`src/rtl/wb_arbiter.sv`:
```
// Write-back arbiter: per-channel result FIFOs drained round-robin onto one register-file write port.
// Optional macro WB_ARB_PERF_EN adds 32-bit write and stall performance counters.
module wb_arbiter #(
    parameter int N_CH   = 2,
    parameter int DEPTH  = 2,
    parameter int ADDR_W = 6,
    parameter int DATA_W = 32
) (
    input  logic                     clk,
    input  logic                     reset,
    input  logic                     flush_in,
    input  logic [N_CH-1:0]          ch_valid,
    output logic [N_CH-1:0]          ch_ready,
    input  logic [N_CH*ADDR_W-1:0]   ch_rd_addr,
    input  logic [N_CH*DATA_W-1:0]   ch_rd_data,
    input  logic [N_CH-1:0]          ch_exc,
    output logic                     rd_wena_WB,
    output logic [ADDR_W-1:0]        rd_addr_WB,
    output logic [DATA_W-1:0]        rd_data_WB,
    output logic [N_CH-1:0]          grant_WB,
    output logic                     exc_WB,
    output logic                     busy
`ifdef WB_ARB_PERF_EN
    ,
    output logic [31:0]              perf_wb_cnt,
    output logic [31:0]              perf_stall_cnt
`endif
);

    localparam int AW    = $clog2(DEPTH);
    localparam int PTR_W = AW + 1;
    localparam int SEL_W = $clog2(N_CH);

    logic [PTR_W-1:0]  r_wrPtr    [N_CH];
    logic [PTR_W-1:0]  r_rdPtr    [N_CH];
    logic [ADDR_W-1:0] r_fifoAddr [N_CH][DEPTH];
    logic [DATA_W-1:0] r_fifoData [N_CH][DEPTH];
    logic              r_fifoExc  [N_CH][DEPTH];
    logic [SEL_W-1:0]  r_lastGrant;

    logic [N_CH-1:0]   w_full;
    logic [N_CH-1:0]   w_empty;
    logic [N_CH-1:0]   w_push;
    logic [N_CH-1:0]   w_pop;
    logic              w_anyReq;
    logic [SEL_W-1:0]  w_sel;
    logic [SEL_W-1:0]  w_cand;
    logic [ADDR_W-1:0] w_headAddr;
    logic [DATA_W-1:0] w_headData;
    logic              w_headExc;

    // The extra pointer MSB distinguishes full from empty when the index bits match.
    always_comb begin
        w_empty = '0;
        w_full  = '0;
        for (int i = 0; i < N_CH; i++) begin
            w_empty[i] = (r_wrPtr[i] == r_rdPtr[i]);
            w_full[i]  = (r_wrPtr[i][AW] != r_rdPtr[i][AW]) &&
                         (r_wrPtr[i][AW-1:0] == r_rdPtr[i][AW-1:0]);
        end
        ch_ready = ~w_full & {N_CH{~flush_in}};
        w_push   = ch_valid & ch_ready;
    end

    // Scan from lowest to highest priority so the last hit is the winner.
    always_comb begin
        w_sel    = r_lastGrant;
        w_cand   = '0;
        w_anyReq = 1'b0;
        for (int k = N_CH; k >= 1; k--) begin
            w_cand = SEL_W'((int'(r_lastGrant) + k) % N_CH);
            if (!w_empty[w_cand]) begin
                w_sel    = w_cand;
                w_anyReq = 1'b1;
            end
        end
        w_pop = '0;
        if (w_anyReq && !flush_in) begin
            w_pop[w_sel] = 1'b1;
        end
        w_headAddr = r_fifoAddr[w_sel][r_rdPtr[w_sel][AW-1:0]];
        w_headData = r_fifoData[w_sel][r_rdPtr[w_sel][AW-1:0]];
        w_headExc  = r_fifoExc[w_sel][r_rdPtr[w_sel][AW-1:0]];
    end

    always_ff @(posedge clk) begin
        for (int i = 0; i < N_CH; i++) begin
            if (w_push[i]) begin
                r_fifoAddr[i][r_wrPtr[i][AW-1:0]] <= ch_rd_addr[i*ADDR_W +: ADDR_W];
                r_fifoData[i][r_wrPtr[i][AW-1:0]] <= ch_rd_data[i*DATA_W +: DATA_W];
                r_fifoExc[i][r_wrPtr[i][AW-1:0]]  <= ch_exc[i];
            end
        end
    end

    always_ff @(posedge clk) begin
        if (reset || flush_in) begin
            for (int i = 0; i < N_CH; i++) begin
                r_wrPtr[i] <= '0;
                r_rdPtr[i] <= '0;
            end
        end else begin
            for (int i = 0; i < N_CH; i++) begin
                if (w_push[i]) begin
                    r_wrPtr[i] <= r_wrPtr[i] + PTR_W'(1);
                end
                if (w_pop[i]) begin
                    r_rdPtr[i] <= r_rdPtr[i] + PTR_W'(1);
                end
            end
        end
    end

    // Address 0 is the hardwired zero register, so writes to it are dropped like exceptions.
    always_ff @(posedge clk) begin
        if (reset) begin
            rd_wena_WB  <= 1'b0;
            rd_addr_WB  <= '0;
            rd_data_WB  <= '0;
            grant_WB    <= '0;
            exc_WB      <= 1'b0;
            r_lastGrant <= SEL_W'(N_CH - 1);
        end else if (flush_in || !w_anyReq) begin
            rd_wena_WB <= 1'b0;
            grant_WB   <= '0;
            exc_WB     <= 1'b0;
        end else begin
            rd_wena_WB  <= !w_headExc && (w_headAddr != '0);
            rd_addr_WB  <= w_headAddr;
            rd_data_WB  <= w_headData;
            grant_WB    <= w_pop;
            exc_WB      <= w_headExc;
            r_lastGrant <= w_sel;
        end
    end

    assign busy = ~&w_empty;

`ifdef WB_ARB_PERF_EN
    logic w_stall;
    assign w_stall = |(ch_valid & ~ch_ready);

    always_ff @(posedge clk) begin
        if (reset) begin
            perf_wb_cnt    <= '0;
            perf_stall_cnt <= '0;
        end else begin
            if (rd_wena_WB) begin
                perf_wb_cnt <= perf_wb_cnt + 32'd1;
            end
            if (w_stall) begin
                perf_stall_cnt <= perf_stall_cnt + 32'd1;
            end
        end
    end
`else
    // Counters compiled out; the datapath above is unaffected.
`endif

endmodule

```
`config.mk`:
```
export PLATFORM = asap7
export DESIGN_NAME = wb_arbiter
export DESIGN_NICKNAME = d
export VERILOG_FILES = /design/src/rtl/wb_arbiter.sv
export SDC_FILE = /design/constraint.sdc
export NUM_CORES = 1
export LEC_CHECK = 0
export BUFFER_PORTS_ARGS = -buffer_cell BUFx2_ASAP7_75t_R
export CAP_MARGIN = 5
export CORE_MARGIN = 1
export CORE_UTILIZATION = 25
export CORNER = TC
export DETAILED_ROUTE_END_ITERATION = 16
export PLACE_DENSITY_LB_ADDON = 0.12
export SYNTH_ARGS = -nofsm -noshare
export SYNTH_HDL_FRONTEND = slang
export SYNTH_SLANG_ARGS = --single-unit
```
`constraint.sdc`:
```
# times in ps, capacitances in fF
create_clock -name clk -period 420 [get_ports clk]
set_input_delay 42 -clock clk [delete_from_list [all_inputs] [get_ports clk]]
set_output_delay 42 -clock clk [all_outputs]
set_load 0.5 [all_outputs]
```
==> run metrics, run 1 <==
outcome=complete, no violations; Syn Inst Count=990; global router's overall resource usage=6.17%; # fillers=2,552; Die W=25.2 um; RSZ-0062 raised after global routing=no; diode count=0; HP Class=primary input to flop; vias in the first global route=8,742; CP Max Fanout=15; clock tree buffer depth=3; Yosys top cell area share=44.9%; Tot Pwr=1750 uW; FMAX=2.70 GHz; cell area after synthesis=134 um^2; Slew HR=54.3%; pin slew with the least headroom to its limit=146 ps; synthesized net count=1,073; TritonCTS clock tree=built; final setup fails=0; routed wl M3=1.53 mm; # nets final=1,312; average wire per standard cell=2.34 um; Max-Cap Viols=0; M4 routed WL=165 um; first-pass GRT wire length=4.95 mm; power per cell area=10,900 nW/um^2; Main synth FF type=DFFHQNx1; fin crit share=88.0%; CTS sink count=207; root buffer cell=BUFx8; Die H=25.2 um; Post-CTS Setup Bufs=0; # rows=85; clock latency on the worst-skew pair=82 ps; core area=530 um^2; remaining global-route overflow=0; setup tns final=0 ps; async set or reset register ratio after synthesis=0%; Seq/Total Area, Yosys=44.9%; kind of end point of the critical path=output pin; share of cells above drive strength 1=43.3%; Lkg Pwr=0.140 uW; post-layout min period=370 ps; WL final=3.29 mm; Die Area=634 um^2; largest net degree at the start of global routing=52; initial DRC count=134; M2 wire length=1.51 mm; Synth top cells by count=207 x DFFHQNx1, 199 x AO21x1, 162 x NOR2x1; Area growth syn-to-layout=19.4%; vias after detailed routing=9,209; vias per cell=6.55; Num CTS Buffers=15; Clock Pin Slew Worst Setup and Hold Paths=14 ps; count leader, synth=DFFHQNx1; Clock Skews=7.16 ps; peak supply drop=0.00245 V; CP Data Required Time=378 ps; Ys Warns=1; effective utilization at floorplan=25.3%; Syn Area/Cell=0.136 um^2; CP Launch Type=flop; port bufs=127; Slew Viols, Final=0; largest area contributor in the netlist=DFFHQNx1; number of library cell types mapped by synthesis=31; Ports=128; final HPWL from detailed placement=2.19 mm; final hold vios=0; gpl congestion=0.528; Synth area leaders=DFFHQNx1 45%, AO21x1 13%, NOR2x1 11%; Crit Path Class=flop to output pin; CTS H-tree lvls=1; post-route antenna net violation count=0; Pre-antenna DRT Iters=3; synthesized flop and latch total=207; CP arrival=328 ps; DR DRC count=0
-- report_power, final --
part           internal [uW]  switching, uW  total (uW)  leakage (uW)
sequential               768           79.5         847        0.0472
clock                    277            223         500       0.00881
combinational            239            162         402        0.0839
total                   1280            465        1750         0.140
-- timing repair --
item | in CTS | in global routing
hold buffers | 144 | 8
hold endpoints to repair | 158 | 12
gates resized for setup | 0 | 0
-- worst max-delay path: stages, from the launching register on --
cell	delay [ps]
DFFHQNx2	77
BUFx3	42
XNOR2x1	34
AND4x1	48
INVx1	20
BUFx2	23
-- logic make-up (layout without fill, tap and decap cells) --
| group | Yosys count | in the layout | synth area share [%] |
|---|---|---|---|
| compound gates | 370 | 370 | 28.7 |
| simple gates | 272 | 272 | 17.9 |
| xor+xnor | 11 | 11 | 1.34 |
| buf+inv | 130 | 377 | 7.21 |
| flops | 207 | 207 | 44.9 |
-- final timing paths --
| kind | start | end | slack (ps) | cells after the start |
|---|---|---|---|---|
| worst max-delay path | r_rdPtr[0][0]$_SDFFCE_PN0P_ | busy | 50 | 5 |
| worst min-delay path | ch_rd_data[41] | r_fifoData[1][41]$_DFFE_PP_ | 2 | 3 |
| worst max register to register | r_rdPtr[0][0]$_SDFFCE_PN0P_ | r_fifoData[0][12]$_DFFE_PP_ | 62 | 7 |
| worst min register to register | rd_data_WB[16]$_SDFFE_PP0N_ | rd_data_WB[16]$_SDFFE_PP0N_ | 58 | 1 |
-- final cells by class --
type	instances	area [um^2]	area share (%)
Multi-Input combinational cell	653	64.4	40.1
Sequential cell	207	60.4	37.6
Timing Repair Buffer	301	22.6	14.1
Clock buffer	24	5.60	3.49
Tap cell	170	4.96	3.09
Inverter	51	2.26	1.41
Clock inverter	1	0.379	0.236
-- metal layers --
metal / GRT usage [%] / part of all wire [%]
M2: 15.2 / 46
M3: 12.0 / 46
M4: 1.41 / 5.0
M5: 1.34 / 2.8
M6: 0 / 0
M7: 0 / 0
-- stage by stage --
step	hold WS [ps]	area (um^2)	std cells	utilization, %	setup slack, ps
3_3_place_gp	58.4	143	1230	27.0	68.7
2_1_floorplan	50.2	134	990	-	128
4_1_cts	0.0144	160	1399	30.2	40.7
6_report	2.47	161	1407	30.3	50.2
5_1_grt	0.0671	161	1407	30.3	30.9
3_5_place_dp	57.8	143	1230	27.0	68.2
-- sequential cells by signal (all words and copies together) (netlist names) --
| name | flops |
|---|---|
| r_fifoExc | 4 |
| grant_WB | 2 |
| r_lastGrant | 1 |
| r_fifoData | 128 |
| r_wrPtr | 4 |
| exc_WB | 1 |
| r_fifoAddr | 24 |
| rd_addr_WB | 6 |
| rd_wena_WB | 1 |
| rd_data_WB | 32 |
| r_rdPtr | 4 |
-- cells in the final DEF (no fill, tap or decap), types with 7 or more instances in the layout --
master and n:
INVx1 49, OR2x2 73, OA211x2 36, DFFHQNx1 205, AND3x1 15, BUFx16f 12, AO21x1 199, BUFx3 17
NOR2x1 162, OA21x2 74, OAI21x1 18, AOI211x1 32, BUFx2 283, AND2x2 7
No activity file was read; power rests on OpenSTA's default activity.
==> inputs of run 2 (changes only) <==
--- a/config.mk
+++ b/config.mk
@@ -11,6 +11,7 @@
 export CORE_UTILIZATION = 25
 export CORNER = TC
 export DETAILED_ROUTE_END_ITERATION = 16
+export HOLD_SLACK_MARGIN = 15.0
 export PLACE_DENSITY_LB_ADDON = 0.12
 export SYNTH_ARGS = -nofsm -noshare
 export SYNTH_HDL_FRONTEND = slang
==> run 2 against run 1 <==
Net effect:
- critical path depth up 3
- design area grew 5.2%
- first-iteration DRC count grew 12%
- clock skew shrank 0.11 ps
- sequential power is essentially flat
- maximum frequency is 1.8% lower
- clock-buffer cell count unchanged
- sequential share of layout area is 1.9 points lower
- core utilization rose by 1.6 points
- die area did not move
- final cell count grew 8.1%
- critical endpoint is now r_fifoData[0][14]$_DFFE_PP_
- largest cell class unchanged
- largest power group unchanged
- highest routed layer unchanged
==> run metrics, run 2 (synthesis gave the netlist of run 1 again) <==
outcome=complete, no violations; Worst setup startpoint=r_rdPtr[0][0]$_SDFFCE_PN0P_; CTS H-tree lvls=1; crit-path cells=BUFx3 > XNOR2x1 > AOI21x1 > AND3x1 > BUFx6f > NOR2x1 > AO21x1 > BUFx2; # fillers=2,600; sequential fraction of design power=47.3%; Lkg Pwr=0.148 uW; max reg flops=128; post-route antenna net violation count=0; gpl congestion=0.528; CTS resizes=0; # rows=85; final setup fails=0; Die W=25.2 um; FMAX=2.66 GHz; pin slew with the least headroom to its limit=147 ps; initial DRC count=150; clock latency on the worst-skew pair=82 ps; Worst Reg-to-Reg Cells=8; diode count=0; vias after detailed routing=9,641; power per cell area=10,600 nW/um^2; CP Data Required Time=494 ps; remaining global-route overflow=0; vias in the first global route=9,304; share of cells above drive strength 1=48.1%; effective utilization at floorplan=25.3%; HP Class=primary input to flop; final hold vios=0; core area=530 um^2; final core occ=31.8%; fraction of power spent switching nets=26.5%; RR Startpoint=r_rdPtr[0][0]$_SDFFCE_PN0P_; peak supply drop=0.00247 V; Clk network pwr share=27.9%; setup tns final=0 ps; Max-Cap Viols=0; Die Area=634 um^2; kind of end point of the critical path=flop; Slew Viols, Final=0; fin crit share=89.6%; RSZ-0062 raised after global routing=no; worst setup path endpoint=r_fifoData[0][14]$_DFFE_PP_; CP Launch Type=flop; vias per cell=6.34; Die H=25.2 um; Worst Hold Depth=4; CP Max Fanout=51; Slew HR=54.1%; Clock Skews=7.05 ps; Area growth syn-to-layout=25.6%; global router's overall resource usage=6.28%; WL final=3.34 mm; final HPWL from detailed placement=2.19 mm; post-layout min period=376 ps; reg2reg end=r_fifoData[0][14]$_DFFE_PP_; DR DRC count=0; port bufs=127; Net Sw Power=474 uW; average wire per standard cell=2.20 um; clock tree buffer depth=3; R2R setup slack=44 ps; Clock Pin Slew Worst Setup and Hold Paths=17 ps; Internal Dissipation=1320 uW; root buffer cell=BUFx8; Crit Path Class=flop to flop; CP arrival=450 ps; slowest stage delay, CP=80 ps; CTS sink count=207; Pre-antenna DRT Iters=3; largest net degree at the start of global routing=52; first-pass GRT wire length=5.08 mm; slowest CP cell=DFFHQNx2; Ports=128; most frequent cells in the layout=397 x BUFx2, 205 x DFFHQNx1, 199 x AO21x1; commonest non-fill, non-tap cell in the layout=BUFx2; Num CTS Buffers=15; TritonCTS clock tree=built; power share of the combinational group=24.8%; # nets final=1,426
-- run 2: cell count changes in the layout (fill, tap and decap cells not counted), sizes merged --
| cell | delta |
|---|---|
| BUF | +114 |
-- run 2: critical path: cells and delay by family, from the launching register on --
kind,cells,cell delay (ps)
buffers and inverters,3,99
flip-flops,1,80
AND/OR/NAND/NOR,2,61
AO/OA/AOI/OAI,2,51
XOR/XNOR,1,36
-- run 2: worst min-delay path by stage --
stage                                      startpoint  slack (ps)                          end
after detailed placement  rd_data_WB[16]$_SDFFE_PP0N_          58  rd_data_WB[16]$_SDFFE_PP0N_
after global placement    rd_data_WB[16]$_SDFFE_PP0N_          58  rd_data_WB[16]$_SDFFE_PP0N_
after CTS                                 ch_valid[0]          -8  r_wrPtr[0][0]$_SDFFCE_PN0P_
final                                  ch_rd_data[55]          18  r_fifoData[1][55]$_DFFE_PP_
after floorplan                         ch_rd_addr[0]          50   r_fifoAddr[0][0]$_DFFE_PP_
after global routing                   ch_rd_data[39]          15  r_fifoData[1][39]$_DFFE_PP_
-- run 2: layout make-up --
| type | count | area (um^2) | area share (%) |
|---|---|---|---|
| Multi-Input combinational cell | 653 | 64.4 | 38.1 |
| Sequential cell | 207 | 60.4 | 35.8 |
| Timing Repair Buffer | 415 | 30.9 | 18.3 |
| Clock buffer | 24 | 5.60 | 3.32 |
| Tap cell | 170 | 4.96 | 2.94 |
| Inverter | 51 | 2.26 | 1.34 |
| Clock inverter | 1 | 0.379 | 0.225 |
-- run 2: metal layers --
| metal | GRT usage [%] | vias to the layer above | routed length (um) |
|---|---|---|---|
| M4 | 1.32 | 93 | 157 |
| M5 | 1.39 | 0 | 90 |
| M6 | 0 | 0 | 0 |
| M7 | 0 | - | 0 |
| M1 | - | 4023 | - |
| M2 | 15.4 | 5245 | 1520 |
| M3 | 12.4 | 280 | 1570 |
-- run 2: metrics by stage --
step / area (um^2) / cells / setup WS [ps] / hold WS (ps) / power (uW)
after floorplan: 134 / 990 / 128 / 50.2 / 1190
after global placement: 143 / 1230 / 68.7 / 58.4 / 1250
after detailed placement: 143 / 1230 / 68.2 / 57.8 / 1250
after CTS: 168 / 1508 / 40.7 / -7.99 / 1810
after global routing: 169 / 1521 / 29.9 / 15.1 / 1850
final: 169 / 1521 / 43.5 / 18.2 / 1790
-- run 2: repair_timing --
action / 4_1_cts / 5_1_grt
setup buffers: 0 / 0
hold buffers: 253 / 13
endpoints found under the hold margin: 164 / 18
-- run 2: power groups by stage --
stage	Clock (uW)	Combinational [uW]	Sequential (uW)
2_1_floorplan	0	332	855
3_3_place_gp	0	380	867
3_5_place_dp	0	381	866
4_1_cts	511	446	849
5_1_grt	529	472	854
6_report	499	444	848
==> inputs of run 3 (changes only) <==
--- a/config.mk
+++ b/config.mk
@@ -13,6 +13,7 @@
 export DETAILED_ROUTE_END_ITERATION = 16
 export HOLD_SLACK_MARGIN = 15.0
 export PLACE_DENSITY_LB_ADDON = 0.12
+export RECOVER_POWER = 100
 export SYNTH_ARGS = -nofsm -noshare
 export SYNTH_HDL_FRONTEND = slang
 export SYNTH_SLANG_ARGS = --single-unit
==> run 3 against run 2 <==
Net effect:
- combinational power is essentially flat
- maximum frequency shrank 2.2%
- non-clock buffer count is the same
- wire length grew 0.33%
- core utilization shrank 0.055 points
- worst hold slack gained 0.084 ps
- clock skew shrank 0.10 ps
- first-iteration DRC count shrank 14%
- largest power group unchanged
==> run metrics, run 3 (synthesis gave the netlist of run 1 again) <==
outcome=complete, no violations; peak supply drop=0.00247 V; # rows=85; CP Data Required Time=495 ps; average wire per standard cell=2.20 um; Slew Viols, Final=0; Die Area=634 um^2; commonest non-fill, non-tap cell in the layout=BUFx2; setup tns final=0 ps; worst setup path endpoint=r_fifoData[0][11]$_DFFE_PP_; diode count=0; CP Launch Type=flop; Lkg Pwr=0.147 uW; vias per cell=6.34; most frequent cells in the layout=405 x BUFx2, 205 x DFFHQNx1, 199 x AO21x1; Crit Path Class=flop to flop; first-pass GRT wire length=5.08 mm; CTS sink count=207; HP Class=primary input to flop; Worst setup startpoint=r_rdPtr[0][0]$_SDFFCE_PN0P_; post-route antenna net violation count=0; DR DRC count=0; kind of end point of the critical path=flop; final setup fails=0; RSZ-0062 raised after global routing=no; WL final=3.35 mm; critical path's top delay family=buffers and inverters; crit-path cells=BUFx2 > XNOR2x1 > AOI21x1 > AND3x1 > BUFx2 > NOR2x1 > AO21x1 > BUFx2; Max-Cap Viols=0; CP arrival=460 ps; Clock Pin Slew Worst Setup and Hold Paths=17 ps; effective utilization at floorplan=25.3%; FMAX=2.60 GHz; RR Startpoint=r_rdPtr[0][0]$_SDFFCE_PN0P_; Num CTS Buffers=15; core area=530 um^2; global router's overall resource usage=6.28%; slowest stage delay, CP=80 ps; post-layout min period=385 ps; gpl congestion=0.528; share of cells above drive strength 1=48.1%; port bufs=127; Worst Reg-to-Reg Cells=8; initial DRC count=129; Die W=25.2 um; CP Depth=8; final HPWL from detailed placement=2.19 mm; final hold vios=0; remaining global-route overflow=0; pin slew with the least headroom to its limit=227 ps; worst path buffer plus inverter count=3; slowest CP cell=DFFHQNx2; fin crit share=91.7%; final core occ=31.8%; vias in the first global route=9,304; Clock Skews=6.95 ps; largest net degree at the start of global routing=52; reg2reg end=r_fifoData[0][11]$_DFFE_PP_; Pre-antenna DRT Iters=3; clock latency on the worst-skew pair=82 ps; power per cell area=10,600 nW/um^2; vias after detailed routing=9,648; TritonCTS clock tree=built; Die H=25.2 um; R2R setup slack=35 ps; final worst slack=35.0 ps; Hold Crit Start=ch_rd_data[55]; Area growth syn-to-layout=25.4%; # nets final=1,426; CTS H-tree lvls=1; CTS resizes=0; max reg flops=128; clock tree buffer depth=3; dpl ws=68.2 ps; root buffer cell=BUFx8; CP dominant cell by count=BUFx2; Ports=128; CP Max Fanout=28; Slew HR=29.2%
[run 3: changes by cell type in the layout (fill, tap and decap cells not counted)]
cell	change
BUFx2	+8
BUFx3	-5
BUFx6f	-3
[run 3: timing repair]
item	CTS	global route
hold buffers	253	13
hold endpoints to repair	164	18
setup buffers	0	0
[run 3: worst min path at each step]
| stage | to | cells past startpoint |
|---|---|---|
| 2_1_floorplan | r_fifoAddr[0][0]$_DFFE_PP_ | 1 |
| 3_3_place_gp | rd_data_WB[16]$_SDFFE_PP0N_ | 1 |
| 3_5_place_dp | rd_data_WB[16]$_SDFFE_PP0N_ | 1 |
| 4_1_cts | r_wrPtr[0][0]$_SDFFCE_PN0P_ | 3 |
| 5_1_grt | r_fifoData[1][39]$_DFFE_PP_ | 4 |
| 6_report | r_fifoData[1][55]$_DFFE_PP_ | 4 |
[run 3: final cells by class]
type / count / area (um^2)
repair buffers: 415 / 30.6
fillers: 2601 / 362
inverters: 51 / 2.26
clock inverters: 1 / 0.379
well taps: 170 / 4.96
clock buffers: 24 / 5.60
multi-input cells: 653 / 64.4
flip-flops and latches: 207 / 60.4
[run 3: report_power, final]
group	switching [uW]	internal (uW)	total [uW]
clock network	222	277	499
logic	173	271	444
registers	79.6	768	847
total	474	1320	1790
[run 3: stage by stage]
step | hold slack (ps) | cell area (um^2) | std cells | total power [uW]
4_1_cts | -7.99 | 168 | 1508 | 1810
2_1_floorplan | 50.2 | 134 | 990 | 1190
6_report | 18.3 | 169 | 1521 | 1790
3_5_place_dp | 57.8 | 143 | 1230 | 1250
3_3_place_gp | 58.4 | 143 | 1230 | 1250
5_1_grt | 15.1 | 169 | 1521 | 1850
[run 3: metal layers]
metal | vias up | GRT usage (%) | wire, um
M2 | 5247 | 15.4 | 1530
M7 | - | 0 | 0
M5 | 0 | 1.39 | 90
M4 | 91 | 1.32 | 153
M3 | 285 | 12.4 | 1580
M1 | 4025 | - | -
M6 | 0 | 0 | 0
[run 3: worst reg2reg max path: stages (launching register included)]
cell      delay, ps
DFFHQNx2         80
BUFx2            51
XNOR2x1          39
AOI21x1          26
AND3x1           34
BUFx2            70
NOR2x1           34
AO21x1           26
BUFx2            19
